File: config.mk
export PLATFORM = asap7
export DESIGN_NAME = imem_loader
export DESIGN_NICKNAME = d
export VERILOG_FILES = /design/src/rtl/rv32i_pkg.sv /design/src/rtl/imem_loader.sv
export SDC_FILE = /design/constraint.sdc
export NUM_CORES = 1
export LEC_CHECK = 0
export BUFFER_PORTS_ARGS = -buffer_cell BUFx2_ASAP7_75t_R
export CAP_MARGIN = 40
export CORE_MARGIN = 1.5
export CORE_UTILIZATION = 60
export CORNER = TC
export DETAILED_ROUTE_END_ITERATION = 8
export MAX_ROUTING_LAYER = M5
export PLACE_DENSITY = 0.82
export SLEW_MARGIN = 10
export SYNTH_ARGS = -nofsm -noshare
export SYNTH_HDL_FRONTEND = slang
export SYNTH_SLANG_ARGS = --single-unit
export TNS_END_PERCENT = 10
File: constraint.sdc
# times in ps, capacitances in fF
create_clock -name clk -period 400 [get_ports clk]
set_input_delay 40 -clock clk [delete_from_list [all_inputs] [get_ports clk]]
set_output_delay 40 -clock clk [all_outputs]
set_load 2 [all_outputs]
File: src/rtl/rv32i_pkg.sv
// Shared types for the instruction-memory loader: FSM state encoding and
// the width of the little-endian payload length field.
package rv32i_pkg;

    typedef enum logic [2:0] {
        IDLE,
        LEN_LO,
        LEN_HI,
        DATA,
        CSUM,
        DONE,
        ERR
    } loader_state_t;

    localparam int LEN_W = 16;

endpackage

File: src/rtl/imem_loader.sv
// Streams a length-prefixed, checksummed image into the instruction memory
// write port, holding the core in stall until the image is verified.
module imem_loader
    import rv32i_pkg::*;
#(
    parameter int ElemWidth = 8,
    parameter int Depth     = 120,
    parameter int AW        = 7,
    parameter int BASE      = 0
) (
    input  logic                 clk,
    input  logic                 rst,
    input  logic                 start,
    input  logic                 s_valid,
    input  logic [ElemWidth-1:0] s_data,
    output logic                 s_ready,
    output logic                 mem_we,
    output logic [AW-1:0]        mem_addr,
    output logic [ElemWidth-1:0] mem_wdata,
    output logic                 core_stall,
    output logic                 core_flush,
    output logic                 busy,
    output logic                 done,
    output logic                 err
);

    loader_state_t        state, stateNext;
    logic [LEN_W-1:0]     len;
    logic [LEN_W-1:0]     count;
    logic [ElemWidth-1:0] csum;
    logic [LEN_W-1:0]     lenFull;

    // Length bytes are always 8 bits wide regardless of ElemWidth.
    assign lenFull = {s_data[7:0], len[7:0]};

    always_ff @(posedge clk or posedge rst) begin
        if (rst) begin
            state <= IDLE;
        end else begin
            state <= stateNext;
        end
    end

    always_comb begin
        stateNext  = state;
        s_ready    = 1'b0;
        core_flush = 1'b0;
        core_stall = 1'b1;
        busy       = 1'b1;
        done       = 1'b0;
        err        = 1'b0;
        case (state)
            IDLE: begin
                busy = 1'b0;
                if (start) stateNext = LEN_LO;
            end
            LEN_LO: begin
                s_ready = 1'b1;
                if (s_valid) stateNext = LEN_HI;
            end
            LEN_HI: begin
                s_ready = 1'b1;
                if (s_valid) begin
                    if (lenFull > LEN_W'(Depth))  stateNext = ERR;
                    else if (lenFull == '0)       stateNext = CSUM;
                    else                          stateNext = DATA;
                end
            end
            DATA: begin
                s_ready = 1'b1;
                if (s_valid && (count == len - LEN_W'(1))) stateNext = CSUM;
            end
            CSUM: begin
                s_ready = 1'b1;
                if (s_valid) begin
                    if (s_data == csum) begin
                        stateNext  = DONE;
                        core_flush = 1'b1;
                    end else begin
                        stateNext = ERR;
                    end
                end
            end
            DONE: begin
                busy       = 1'b0;
                done       = 1'b1;
                core_stall = 1'b0;
                if (start) stateNext = LEN_LO;
            end
            ERR: begin
                busy = 1'b0;
                err  = 1'b1;
                if (start) stateNext = LEN_LO;
            end
            default: stateNext = IDLE;
        endcase
    end

    // Write port is registered: a payload byte accepted in cycle n is
    // written in cycle n+1, so back-to-back bytes give back-to-back writes.
    always_ff @(posedge clk or posedge rst) begin
        if (rst) begin
            len       <= '0;
            count     <= '0;
            csum      <= '0;
            mem_we    <= 1'b0;
            mem_addr  <= AW'(BASE);
            mem_wdata <= '0;
        end else begin
            mem_we <= 1'b0;
            if (s_valid) begin
                case (state)
                    LEN_LO: len[7:0] <= s_data[7:0];
                    LEN_HI: begin
                        len   <= lenFull;
                        count <= '0;
                        csum  <= '0;
                    end
                    DATA: begin
                        mem_we    <= 1'b1;
                        mem_addr  <= AW'(BASE) + count[AW-1:0];
                        mem_wdata <= s_data;
                        csum      <= csum + s_data;
                        count     <= count + LEN_W'(1);
                    end
                    default: ;
                endcase
            end
        end
    end

endmodule

# Yosys cells after proc, flatten, opt, wreduce, memory -nomap -nowiden

Index checks and enable logic that the tools add are counted.
W data, S select, Z words.

Input bits: 12
Output and inout bits: 22
Register bits after elaboration: 59
Word-level logic and storage cells: 57

Magnitude comparators: 1
Add/sub/neg operators: 3
Equal/unequal tests: 13
Muxes and demuxes: 21
Reductions and logical operators: 11

Operator list:

| operator                | number |
|---|---|
| $pmux W16 S2            | 1 |
| $mux W3                 | 7 |
| $add A16 B1 Y16 const B | 1 |
| $eq A16 B16 Y1          | 1 |
| $gt A16 B7 Y1 const B   | 1 |
| $logic_not A16 Y1       | 1 |
| $pmux W8 S2             | 1 |
| $sub A16 B1 Y16 const B | 1 |
| $pmux W3 S5             | 1 |
| $mux W1                 | 10 |
| $eq A3 B3 Y1 const B    | 3 |
| $add A8 B8 Y8           | 1 |
| $eq A8 B8 Y1            | 1 |
| $ne A2 B2 Y1 const B    | 4 |
| $reduce_and A2 Y1       | 4 |
| $eq A3 B2 Y1 const B    | 2 |
| $reduce_and A5 Y1       | 1 |
| $reduce_or A4 Y1        | 1 |
| $eq A3 B1 Y1 const B    | 1 |
| $logic_not A3 Y1        | 1 |
| $reduce_or A3 Y1        | 1 |
| $mux W2                 | 1 |
| $ne A2 B1 Y1 const B    | 1 |
| $reduce_bool A2 Y1      | 1 |
| $logic_and A1 B1 Y1     | 1 |

# Depth between registers and ports, before layout

Gate-level depths: netlist of the first run.

Depth in word-level cells: 5
Depth in mapped cells: 11
Mapped depth without buffers: 11

# Least setup slack after synthesis of the first run

OpenSTA, ideal clock, no wires.

Path kind: register to register
From: register csum[0]
To: register csum[7]
Required time: 381.0 ps
Path slack: 27.9 ps
Library setup time: 19.0 ps
Buffers on the path: 0
Arrival time: 353.1 ps
Clock period less this slack: 372.1 ps
Stages on the path, launching flop included: 12
Path through: DFFASRHQNx1 -> INVx1 -> AND2x2 -> MAJx2 -> MAJx2 -> MAJx2 -> MAJx2 -> FAx1 -> FAx1 -> XOR2x2 -> AND3x1 -> AO21x1

Word-level cells in the longest chain between the ends: 2

Ends and longest elaborated chain:

| item                     | RTL line           | RTL |
|---|---|---|
| start: declaration       | imem_loader.sv:30  | `logic [ElemWidth-1:0] csum;` |
| start signal: assignment | imem_loader.sv:123 | `csum <= csum + s_data;` |
| $add A8 B8 Y8            | imem_loader.sv:123 |  |
| $pmux W8 S2              | imem_loader.sv:112 | `case (state)` |

Every way passes these cells.
A chain may end at the register's enable or synchronous reset.

# Worst setup path in the final report of the first run

Same ends and word-level chain as after synthesis.

==> results summary, run 1 <==
The flow ran to the end, and the final reports show no timing, DRC or antenna violations. The sequential-to-total area share from yosys stat is 0.410. The number of clock sinks is 59.

The count of vias placed by the detailed router came out at 3799. From left edge to right edge, the die measures 12.5 um. The worst stage delay on the critical path is 64 ps. The global-route wire length before repair is 1670 um. The number of buffer cells added on primary ports is 33.

The post-route clock period utilization is 0.965. The iteration-0 DRC count of the detailed router is 137. The register bit total from synthesis came out at 59. The number of instances in the placed design came out at 542. Following the worst setup path forward leads to its endpoint at csum[7]. The die is 12.5 um tall. The final hold violation count is 0. The tightest hold path in the finished design has a slack of 6.37 ps. In this run the worst setup path begins at csum[0]. By area, the combinational part of the netlist is dominated by simple AND/OR/NAND/NOR gates. The final wirelength is 1040 um. The number of failing setup endpoints in the final timing report came out at 0.

The power density over cell area came out at 15000 mW/mm^2. The min-delay analysis places its worst path in the category in -> reg. The final critical delay including setup and external delays came out at 386 ps. The finished layout holds 562 standard cells, fillers aside. In the final layout, the share of cells above drive strength 1 is 0.356. STA classifies the critical path endpoint as a register. The relative max-transition margin is 0.468. The number of detailed-route iterations in the first pass is 3. The total negative slack for setup checks is 0 ps. The slack of the critical path came out at 14.1 ps. The starting utilization of the core area came out at 0.626.

The maximum buffer depth of the clock tree is 2. The post-detailed-placement half-perimeter wirelength is 733 um. Summed over all cells, the static leakage comes to 0.0446 uW. 0 antenna diodes ended up in the layout. The achievable clock frequency is 2590 MHz.

On the critical path, the stage with the largest delay is an instance of DFFASRHQNx1_ASAP7_75t_R. The critical path class is reg -> reg. The post-synthesis compound-gate area fraction came to 0.157. The worst path arrival time is 433 ps. The standard cell core area came out at 87.2 um^2. The worst setup timing slack at the placement stage came out at 26.2 ps. The total grt overflow is 0. The transition time of the tightest slew-check pin came out at 170 ps.

The logic depth of the worst register-to-register path is 11. The highest fanout seen on the critical path is 2. The top-area cell type share of the netlist area came out at 0.410.

Buffers inserted during clock tree synthesis total 9. The worst-case register-to-register setup slack came out at 14 ps. The number of different library cells used by synthesis comes to 34. The biggest area contributor in the post-synthesis netlist is DFFASRHQNx1_ASAP7_75t_R. After detailed routing, the average wire length per cell comes to 1.85 um.

The count of nets after finishing is 504. The worst setup path is launched from a register. The worst-skew pair later-pin latency came out at 63 ps. Synthesis produced a netlist whose cell count is 388. For this design the top-level I/O count stands at 34. The number of H-tree levels is 3.

The remaining antenna violation count after routing came out at 0. In this run the core area contains 34 standard-cell rows. The post-synthesis instance area is 54.6 um^2. For this run, design rule violations remaining after detail routing come to 0. Clock-pin slew was measured on the worst setup and hold paths at 31 ps.

The final max-slew violation count is 0. The die area came out at 157 um^2. The overall fraction of global-route tracks in use came out at 0.109. By area the synthesized netlist is led by DFFASRHQNx1_ASAP7_75t_R (41%), OA21x2_ASAP7_75t_R (7.5%), NAND2x1_ASAP7_75t_R (6.6%). The XOR/XNOR share of the synthesized area came out at 0.100. The worst register-to-register path begins at csum[0]. The fraction of the mapped netlist area in simple logic gates is 0.242.

Clock skew on the completed layout was measured at 5.58 ps. The final weighted congestion in routability-driven placement is 0.584. CTS placed an instance of BUFx2_ASAP7_75t_R at the clock tree root.

STA puts the critical path data required time at 447 ps. For this run, the number of Yosys warnings is 1. The cell that appears most often on the critical path is MAJx2_ASAP7_75t_R. In the routed layout, each cell is associated on average with a via count of 6.76.

The pin count of the biggest net entering global routing is 60. The max-capacitance violation count is 0. The maximum resistive drop on vdd came out at 5.01 mV. The endpoint of the worst register-to-register path is csum[7].

The critical path goes through INVx1 -> AND2x2 -> MAJx2 -> MAJx2 -> MAJx2 -> MAJx2 -> FAx1 -> FAx1 -> XOR2x2 -> AND3x1 -> AO21x1. The via count of the first global-routing pass is 3446. The average cell area after synthesis came out at 0.141 um^2. TritonCTS built the clock tree. Compared with the post-synthesis result, the final layout area differs by 16.4%. Setup repair after global routing left no endpoint under its margin.

The adder-cell share of the synthesized area is 0.0232.
[worst max-delay path, delay by kind of cell, from the launching register on]
family / cells / cell delay, ps
xor+xnor: 1 / 44
buf+inv: 1 / 14
flops: 1 / 64
compound gates: 1 / 17
fa+ha+maj: 6 / 181
simple gates: 2 / 49
[Yosys cell counts]
library cell	number
INVx1_ASAP7_75t_R	46
OR4x1_ASAP7_75t_R	6
NAND3x1_ASAP7_75t_R	3
AO21x1_ASAP7_75t_R	14
BUFx6f_ASAP7_75t_R	3
XOR2x2_ASAP7_75t_R	21
DFFASRHQNx1_ASAP7_75t_R	59
OA21x2_ASAP7_75t_R	40
OR5x1_ASAP7_75t_R	1
MAJx2_ASAP7_75t_R	5
AND2x2_ASAP7_75t_R	10
XNOR2x1_ASAP7_75t_R	1
AOI21x1_ASAP7_75t_R	5
OA211x2_ASAP7_75t_R	6
AOI22x1_ASAP7_75t_R	1
XNOR2x2_ASAP7_75t_R	12
BUFx2_ASAP7_75t_R	17
OAI21x1_ASAP7_75t_R	9
AO32x1_ASAP7_75t_R	1
NOR2x1_ASAP7_75t_R	8
TIEHIx1_ASAP7_75t_R	1
OR2x2_ASAP7_75t_R	10
AND5x1_ASAP7_75t_R	2
AO22x1_ASAP7_75t_R	2
AND3x1_ASAP7_75t_R	24
AOI221x1_ASAP7_75t_R	1
OR3x1_ASAP7_75t_R	20
NAND2x1_ASAP7_75t_R	41
AND3x2_ASAP7_75t_R	2
NOR3x1_ASAP7_75t_R	4
AND3x4_ASAP7_75t_R	1
AND4x1_ASAP7_75t_R	8
AOI211x1_ASAP7_75t_R	1
FAx1_ASAP7_75t_R	3
[power breakdown]
part,internal (uW),total (uW),switching [uW],leakage [uW]
registers,251,318,66.8,0.0101
clock network,66.5,133,66.1,0.00202
logic,270,505,235,0.0324
[state kept, by name, indices dropped and copies added, names as in the netlist]
register	flops
mem_addr	7
mem_wdata	8
state	3
mem_we	1
csum	8
count	16
len	16
[stage by stage]
step | total power [uW] | util | cell area, um^2
final | 956 | 0.728 | 63.5
after global routing | 991 | 0.728 | 63.5
after CTS | 953 | 0.720 | 62.8
after detailed placement | 821 | 0.701 | 61.1
after global placement | 814 | 0.701 | 61.1
after floorplan | 739 | - | 57.1
[how the worst min path moves through the flow]
| stage | depth (start not counted) | slack [ps] | endpoint | startpoint |
|---|---|---|---|---|
| 6_report | 2 | 6 | len[4] | s_data[4] |
| 5_1_grt | 2 | 1 | len[15] | s_data[7] |
| 4_1_cts | 2 | 4 | len[15] | s_data[7] |
| 3_5_place_dp | 1 | 59 | mem_addr[0] | mem_addr[0] |
| 3_3_place_gp | 1 | 58 | mem_addr[0] | mem_addr[0] |
| 2_1_floorplan | 1 | 51 | len[11] | s_data[3] |
[cell families (layout without fill, tap and decap cells)]
group / Yosys count / in the layout
flops: 59 / 59
xor+xnor: 34 / 34
compound gates: 80 / 80
buf+inv: 66 / 114
simple gates: 140 / 140
other cells: 1 / 59
fa+ha+maj: 8 / 8
[timing repair]
action                    4_1_cts  5_1_grt
setup buffers                   0        0
hold endpoints to repair        0       17
hold buffers                    0        2
gates resized for setup         0        0
[placed cells by master (no fill, tap or decap), types with 2 or more instances in the layout]
cell type,synthesis,routed
AOI21x1_ASAP7_75t_R,5,5
NOR2x1_ASAP7_75t_R,8,8
XOR2x2_ASAP7_75t_R,21,21
INVx1_ASAP7_75t_R,46,45
NAND2x1_ASAP7_75t_R,41,41
AO22x1_ASAP7_75t_R,2,2
BUFx10_ASAP7_75t_R,0,4
OAI21x1_ASAP7_75t_R,9,9
OA21x2_ASAP7_75t_R,40,40
NOR3x1_ASAP7_75t_R,4,4
TIEHIx1_ASAP7_75t_R,1,59
AO21x1_ASAP7_75t_R,14,14
AND5x1_ASAP7_75t_R,2,2
AND3x2_ASAP7_75t_R,2,2
OR3x1_ASAP7_75t_R,20,20
FAx1_ASAP7_75t_R,3,3
AND3x1_ASAP7_75t_R,24,24
OR4x1_ASAP7_75t_R,6,6
NAND3x1_ASAP7_75t_R,3,3
BUFx3_ASAP7_75t_R,0,15
OA211x2_ASAP7_75t_R,6,6
BUFx2_ASAP7_75t_R,17,45
OR2x2_ASAP7_75t_R,10,10
MAJx2_ASAP7_75t_R,5,5
AND2x2_ASAP7_75t_R,10,10
DFFASRHQNx1_ASAP7_75t_R,59,59
AND4x1_ASAP7_75t_R,8,8
XNOR2x2_ASAP7_75t_R,12,12
[area by class of cell]
cell class / count / area [um^2]
tie: 59 / 2.58
sequential: 59 / 22.4
timing repair buffer: 52 / 4.39
inverter: 46 / 2.03
multi-input combinational: 262 / 28.5
clock buffer: 14 / 1.52
fill: 453 / 23.8
clock inverter: 2 / 0.160
tap: 68 / 1.98
[layer usage]
metal	part of all wire	vias to the layer above	wire length, um	GRT usage
M7	0	-	0	-
M6	0	0	0	-
M5	0.036	0	37	0.0259
M4	0.081	42	84	0.0150
M3	0.51	229	526	0.167
M2	0.38	2103	391	0.200
M1	-	1425	-	-
Note: power is estimated with default switching activity, not from simulation.
==> run 2: changes to the inputs <==
- BUFFER_PORTS_ARGS: -buffer_cell BUFx2_ASAP7_75t_R -> default
- CORE_UTILIZATION: 60 -> 64
- DONT_BUFFER_PORTS: default -> 1
==> results summary, run 2 (same netlist as run 1, synthesis figures left out) <==
The run finished with clean final reports. Setup repair after global routing left no endpoint under its margin. The final max-slew violation count came out at 0. The routed design has 1040 um of wire. For this run the aggregate overflow at the end of global routing stands at 0. For this run, global-route usage on M3 was measured as 0.168.

The number of detailed-route iterations in the first pass is 4. The largest registers in the layout are count: 16 flops, len: 16 flops. The achievable clock frequency came out at 2620 MHz.

The kind of path behind the tightest hold check is in -> reg. The critical path class is reg -> reg. The required time at the endpoint of the critical path is 446 ps. The placed instances occupy a cell area of 58.6 um^2. The top cell types in the final layout, fill and taps aside, are DFFASRHQNx1_ASAP7_75t_R (59), TIEHIx1_ASAP7_75t_R (59), INVx1_ASAP7_75t_R (45).

The cell leakage power came out at 0.0431 uW. The via count of the first global-routing pass is 3399. The clock transition at the registers of the reported paths is 34 ps. At the pin with the least slew margin, the transition time is 172 ps. The largest individual stage delay along the critical path comes from the cell DFFASRHQNx1_ASAP7_75t_R. The starting utilization of the core area came out at 0.667. The die width came out at 12.2 um. The overall fraction of global-route tracks in use came out at 0.112. The post-route DRC violation count came out at 0. The setup check on the worst reg-to-reg path leaves a slack of 18 ps. The iteration-0 DRC count of the detailed router is 166. The number of rows created at floorplan is 33. The growth of design area from synthesis to finish came out at 14.4%. The die is 12.2 um tall. The via count normalized by instance count came out at 6.90.

The M4 usage is 0.0237. The die area is 150 um^2. After floorplanning, the core was sized to cover 81.8 um^2. The type of element launching the critical path is a register. Power spread over the standard cell area amounts to 14700 mW/mm^2.

The count of vias placed by the detailed router came out at 3786. In this run the tightest slew margin relative to its limit is 0.462. Detailed placement finished with a half-perimeter wire length of 700 um. The worst hold margin is 5.15 ps. The worst-skew pair later-pin latency came out at 64 ps. The number of top-level design ports is 34. The number of failing setup endpoints in the final timing report came out at 0.

The number of clock sinks came out at 59. The routed design could run at a clock period as short as 382 ps. The tree is rooted in a BUFx2_ASAP7_75t_R. In this run the most used layer during global routing was M2.

The fraction of layout instances using a drive strength above 1 is 0.342. The post-route clock period utilization is 0.955. The first global-routing pass estimated 1660 um of wire. The final weighted congestion in routability-driven placement is 0.563. Among the stages of the critical path, the cell type that occurs most often is MAJx2_ASAP7_75t_R. In the global route stage, M2 resource usage came out at 0.204. Across the VDD grid, the largest voltage drop is 4.87 mV. The number of instances in the placed design came out at 506. The number of antenna repair diodes is 0. The worst path arrival time came out at 428 ps. The count of nets after finishing is 493. Clock skew on the completed layout was measured at 6.31 ps. Traced cell by cell, the critical path runs through INVx1 -> AND2x2 -> MAJx2 -> MAJx2 -> MAJx2 -> MAJx2 -> FAx1 -> FAx1 -> XOR2x2 -> AND3x1 -> AO21x1. The max-capacitance violation count came out at 0. The final standard cell count with taps included and fillers excluded is 549. The remaining antenna violation count after routing is 0.

Entering global routing, the biggest net connects 60 pins. The number of buffer cells added on primary ports is 0. The final hold violation count is 0. TritonCTS built the clock tree.

The worst setup path is captured at a register. The count of instances resized after the clock tree is built came out at 0. Counting along the longest clock path gives a buffer depth of 2. The average detailed-routed wire length per instance came out at 1.90 um. Adding up every negative setup slack in the final design gives 0 ps. Along the worst path, the maximum fanout reaches 2.

The worst stage delay on the critical path came out at 66 ps. Once layout is done, the placed cells without fillers occupy 62.4 um^2. The number of CTS-inserted buffers is 9. The clock tree synthesis step divided the H-tree into 3 levels.
run 2: critical path: cells and delay by family, from the launching register on:
family                   cells  cell delay (ps)
AO/OA/AOI/OAI                1               17
XOR/XNOR                     1               43
adder cells (fa/ha/maj)      6              178
buffers and inverters        1               13
AND/OR/NAND/NOR              2               47
flip-flops                   1               66
run 2: area by class of cell:
class | instances | area (um^2)
inverter | 46 | 2.03
tie | 59 | 2.58
clock buffer | 11 | 1.06
timing repair buffer | 41 | 3.57
sequential | 59 | 22.4
multi-input combinational | 262 | 28.5
fill | 403 | 19.4
tap | 66 | 1.92
clock inverter | 5 | 0.408
run 2: timing repair:
item,4_1_cts,5_1_grt
setup buffers,0,0
setup endpoints to repair,0,0
hold endpoints to repair,27,33
hold buffers,17,8
run 2: layer usage:
layer	wire (um)	share of wire
M3	507	0.49
M5	37	0.036
M7	0	0
M6	0	0
M4	143	0.14
M2	354	0.34
run 2: metrics by stage:
step	util	total power [uW]	setup slack (ps)
2_1_floorplan	-	739	27.9
3_3_place_gp	0.716	775	35.2
3_5_place_dp	0.716	783	29.2
4_1_cts	0.750	911	19.1
5_1_grt	0.763	948	3.55
6_report	0.763	916	17.9
run 2: final timing paths:
| check | startpoint | end | cells after the start |
|---|---|---|---|
| setup / recovery | csum[0] | csum[7] | 11 |
| hold / removal | s_data[1] | csum[1] | 3 |
| setup reg to reg | csum[0] | csum[7] | 11 |
| hold reg to reg | mem_addr[0] | mem_addr[0] | 1 |
| max in group asynchronous | rst | mem_wdata[4] | 4 |
| min in group asynchronous | rst | count[6] | 4 |
run 2: power by group:
part           total (uW)  internal [uW]  switching [uW]
logic                 478            253             225
clock network         119           48.9            70.5
registers             319            251            68.0
total                 916            553             363
==> run 3: changes to the inputs <==
- MAX_ROUTING_LAYER: M5 -> default
==> results summary, run 3 (same netlist as run 1, synthesis figures left out) <==
The flow ran to the end, and the final reports show no timing, DRC or antenna violations. The final max-slew violation count is 0. The via count of the first global-routing pass came out at 3445. Entering global routing, the biggest net connects 60 pins. In this run the worst hold path is classified as in -> reg. The final critical delay including setup and external delays came out at 380 ps.

The max-capacitance violation count is 0. The number of buffer cells added on primary ports came out at 0. The worst stage delay on the critical path came out at 71 ps. The number of clock sinks is 59.

The final wirelength came out at 1040 um. The number of top-level design ports is 34. The growth of design area from synthesis to finish is 13.5%. The highest fanout seen on the critical path came out at 11. TritonCTS built the clock tree. Once layout is done, the placed cells without fillers occupy 61.9 um^2. The maximum buffer depth of the clock tree came out at 2. In the routed layout, each cell is associated on average with a via count of 6.95. The relative max-transition margin came out at 0.460. The fraction of layout instances using a drive strength above 1 came out at 0.331. The average detailed-routed wire length per instance is 1.92 um. Detailed placement ended at an HPWL of 708 um. The number of failing setup endpoints in the final timing report came out at 0.

Once detail routing completed, the nets flagged for antenna violations numbered 0. The worst path arrival time came out at 427 ps. The worst-skew pair later-pin latency came out at 64 ps. After filler insertion, the fill cell instance count of the layout stands at 401. The transition time of the tightest slew-check pin is 173 ps. The top routing layer in use is M5. For this run, the total global-route usage over all layers was measured as 0.0856. The number of antenna repair diodes came out at 0. CTS built an H-tree with a depth of 3. The iteration-0 DRC count of the detailed router is 139. The starting utilization of the core area is 0.667. The worst register-to-register path begins at len[3]. The final weighted congestion in routability-driven placement came out at 0.532. The standard cell core area is 81.8 um^2. The tree is rooted in a BUFx2_ASAP7_75t_R. STA puts the critical path data required time at 447 ps. Across the VDD grid, the largest voltage drop is 4.60 mV. The detailed-routed wire length on M4 is 128 um. The clock skew is 6.03 ps.

The post-route clock period utilization came out at 0.949. The count of vias placed by the detailed router is 3758. For the final routed database, the setup TNS stands at 0 ps. Traced cell by cell, the critical path runs through AND4x1 -> AND4x1 -> XNOR2x2 -> AOI221x1 -> AND5x1 -> OA21x2 -> AND3x1 -> OA211x2.

In the detailed route, the total length drawn on M3 is 512 um. The cell leakage power came out at 0.0427 uW. STA classifies the critical path startpoint as a register.

The achievable clock frequency came out at 2630 MHz. The startpoint of the lowest-slack hold path is s_data[3]. The die area came out at 150 um^2. The final hold violation count came out at 0. The post-route DRC violation count is 0. The largest individual stage delay along the critical path comes from the cell AND4x1_ASAP7_75t_R. After clock tree synthesis, the clock-pin slew on the worst setup and hold paths is 35 ps. Once placement finished, the instance area stood at 58.6 um^2. The number of detailed-route iterations in the first pass is 4.

In the layout the commonest cells are DFFASRHQNx1_ASAP7_75t_R (59), TIEHIx1_ASAP7_75t_R (59), INVx1_ASAP7_75t_R (45). The total grt overflow came out at 0. The height of the die came out at 12.2 um. The largest registers in the layout are count: 16 flops, len: 16 flops.

The power density over cell area is 14600 mW/mm^2. The die width is 12.2 um. The critical path in this run is classified as reg -> reg. The global-route wire length before repair came out at 1660 um. The worst setup path is captured at a register. Tracing the worst setup path back leads to its startpoint at len[3]. The cell occurring most often along the worst timing path is AND4x1_ASAP7_75t_R. Buffers inserted during clock tree synthesis total 9. The number of rows created at floorplan is 33.

The count of nets after finishing came out at 485. The wire length the detailed router placed on M2 is 363 um. The post-CTS setup buffer count is 0.

Setup repair after global routing left no endpoint under its margin.
[run 3: where the power goes]
group	internal [uW]	switching (uW)	total, uW
registers	251	67.8	319
logic	247	222	468
clock network	47.2	71.1	118
[run 3: worst paths after layout]
check,slack [ps],cells after the start,end
setup / recovery,20,8,state[0]
hold reg to reg,58,1,mem_addr[0]
hold / removal,3,2,len[3]
min in group asynchronous,4,4,mem_addr[3]
max in group asynchronous,307,6,mem_wdata[6]
setup reg to reg,20,8,state[0]
[run 3: metal layers]
metal / GRT usage / vias up
M1: - / 1388
M2: 0.203 / 2069
M4: 0.0229 / 42
M5: 0.0279 / 0
M3: 0.165 / 259
M7: 0 / -
M6: 0 / 0
[run 3: final cells by class]
type	instances	area (um^2)	share of cell area
repair buffers	33	3.11	0.0501
clock buffers	11	1.04	0.0167
well taps	66	1.92	0.0311
clock inverters	5	0.423	0.00683
flip-flops and latches	59	22.4	0.361
inverters	46	2.03	0.0327
tie cells	59	2.58	0.0417
multi-input cells	262	28.5	0.460
[run 3: repair_timing]
| action | CTS | global route |
|---|---|---|
| hold buffers | 9 | 8 |
| gates resized for setup | 0 | 0 |
| hold endpoints to repair | 27 | 44 |
[run 3: worst max-delay path: cells and delay by family (launching register included)]
family,cells,cell delay [ps]
xor gates and xnor gates,1,37
DFF,1,65
and+or+nand+nor,4,184
AOI/OAI and AO/OA,3,75
[run 3: metrics by stage]
step / total power, uW / hold slack [ps] / instances / setup WS (ps) / utilization
2_1_floorplan: 739 / 50.7 / 446 / 27.9 / -
6_report: 906 / 2.67 / 541 / 20.3 / 0.757
3_3_place_gp: 776 / 49.8 / 506 / 35.2 / 0.716
4_1_cts: 899 / 0.224 / 531 / 22.5 / 0.742
3_5_place_dp: 783 / 50.3 / 506 / 28.2 / 0.716
5_1_grt: 937 / -0.292 / 541 / 11.9 / 0.757
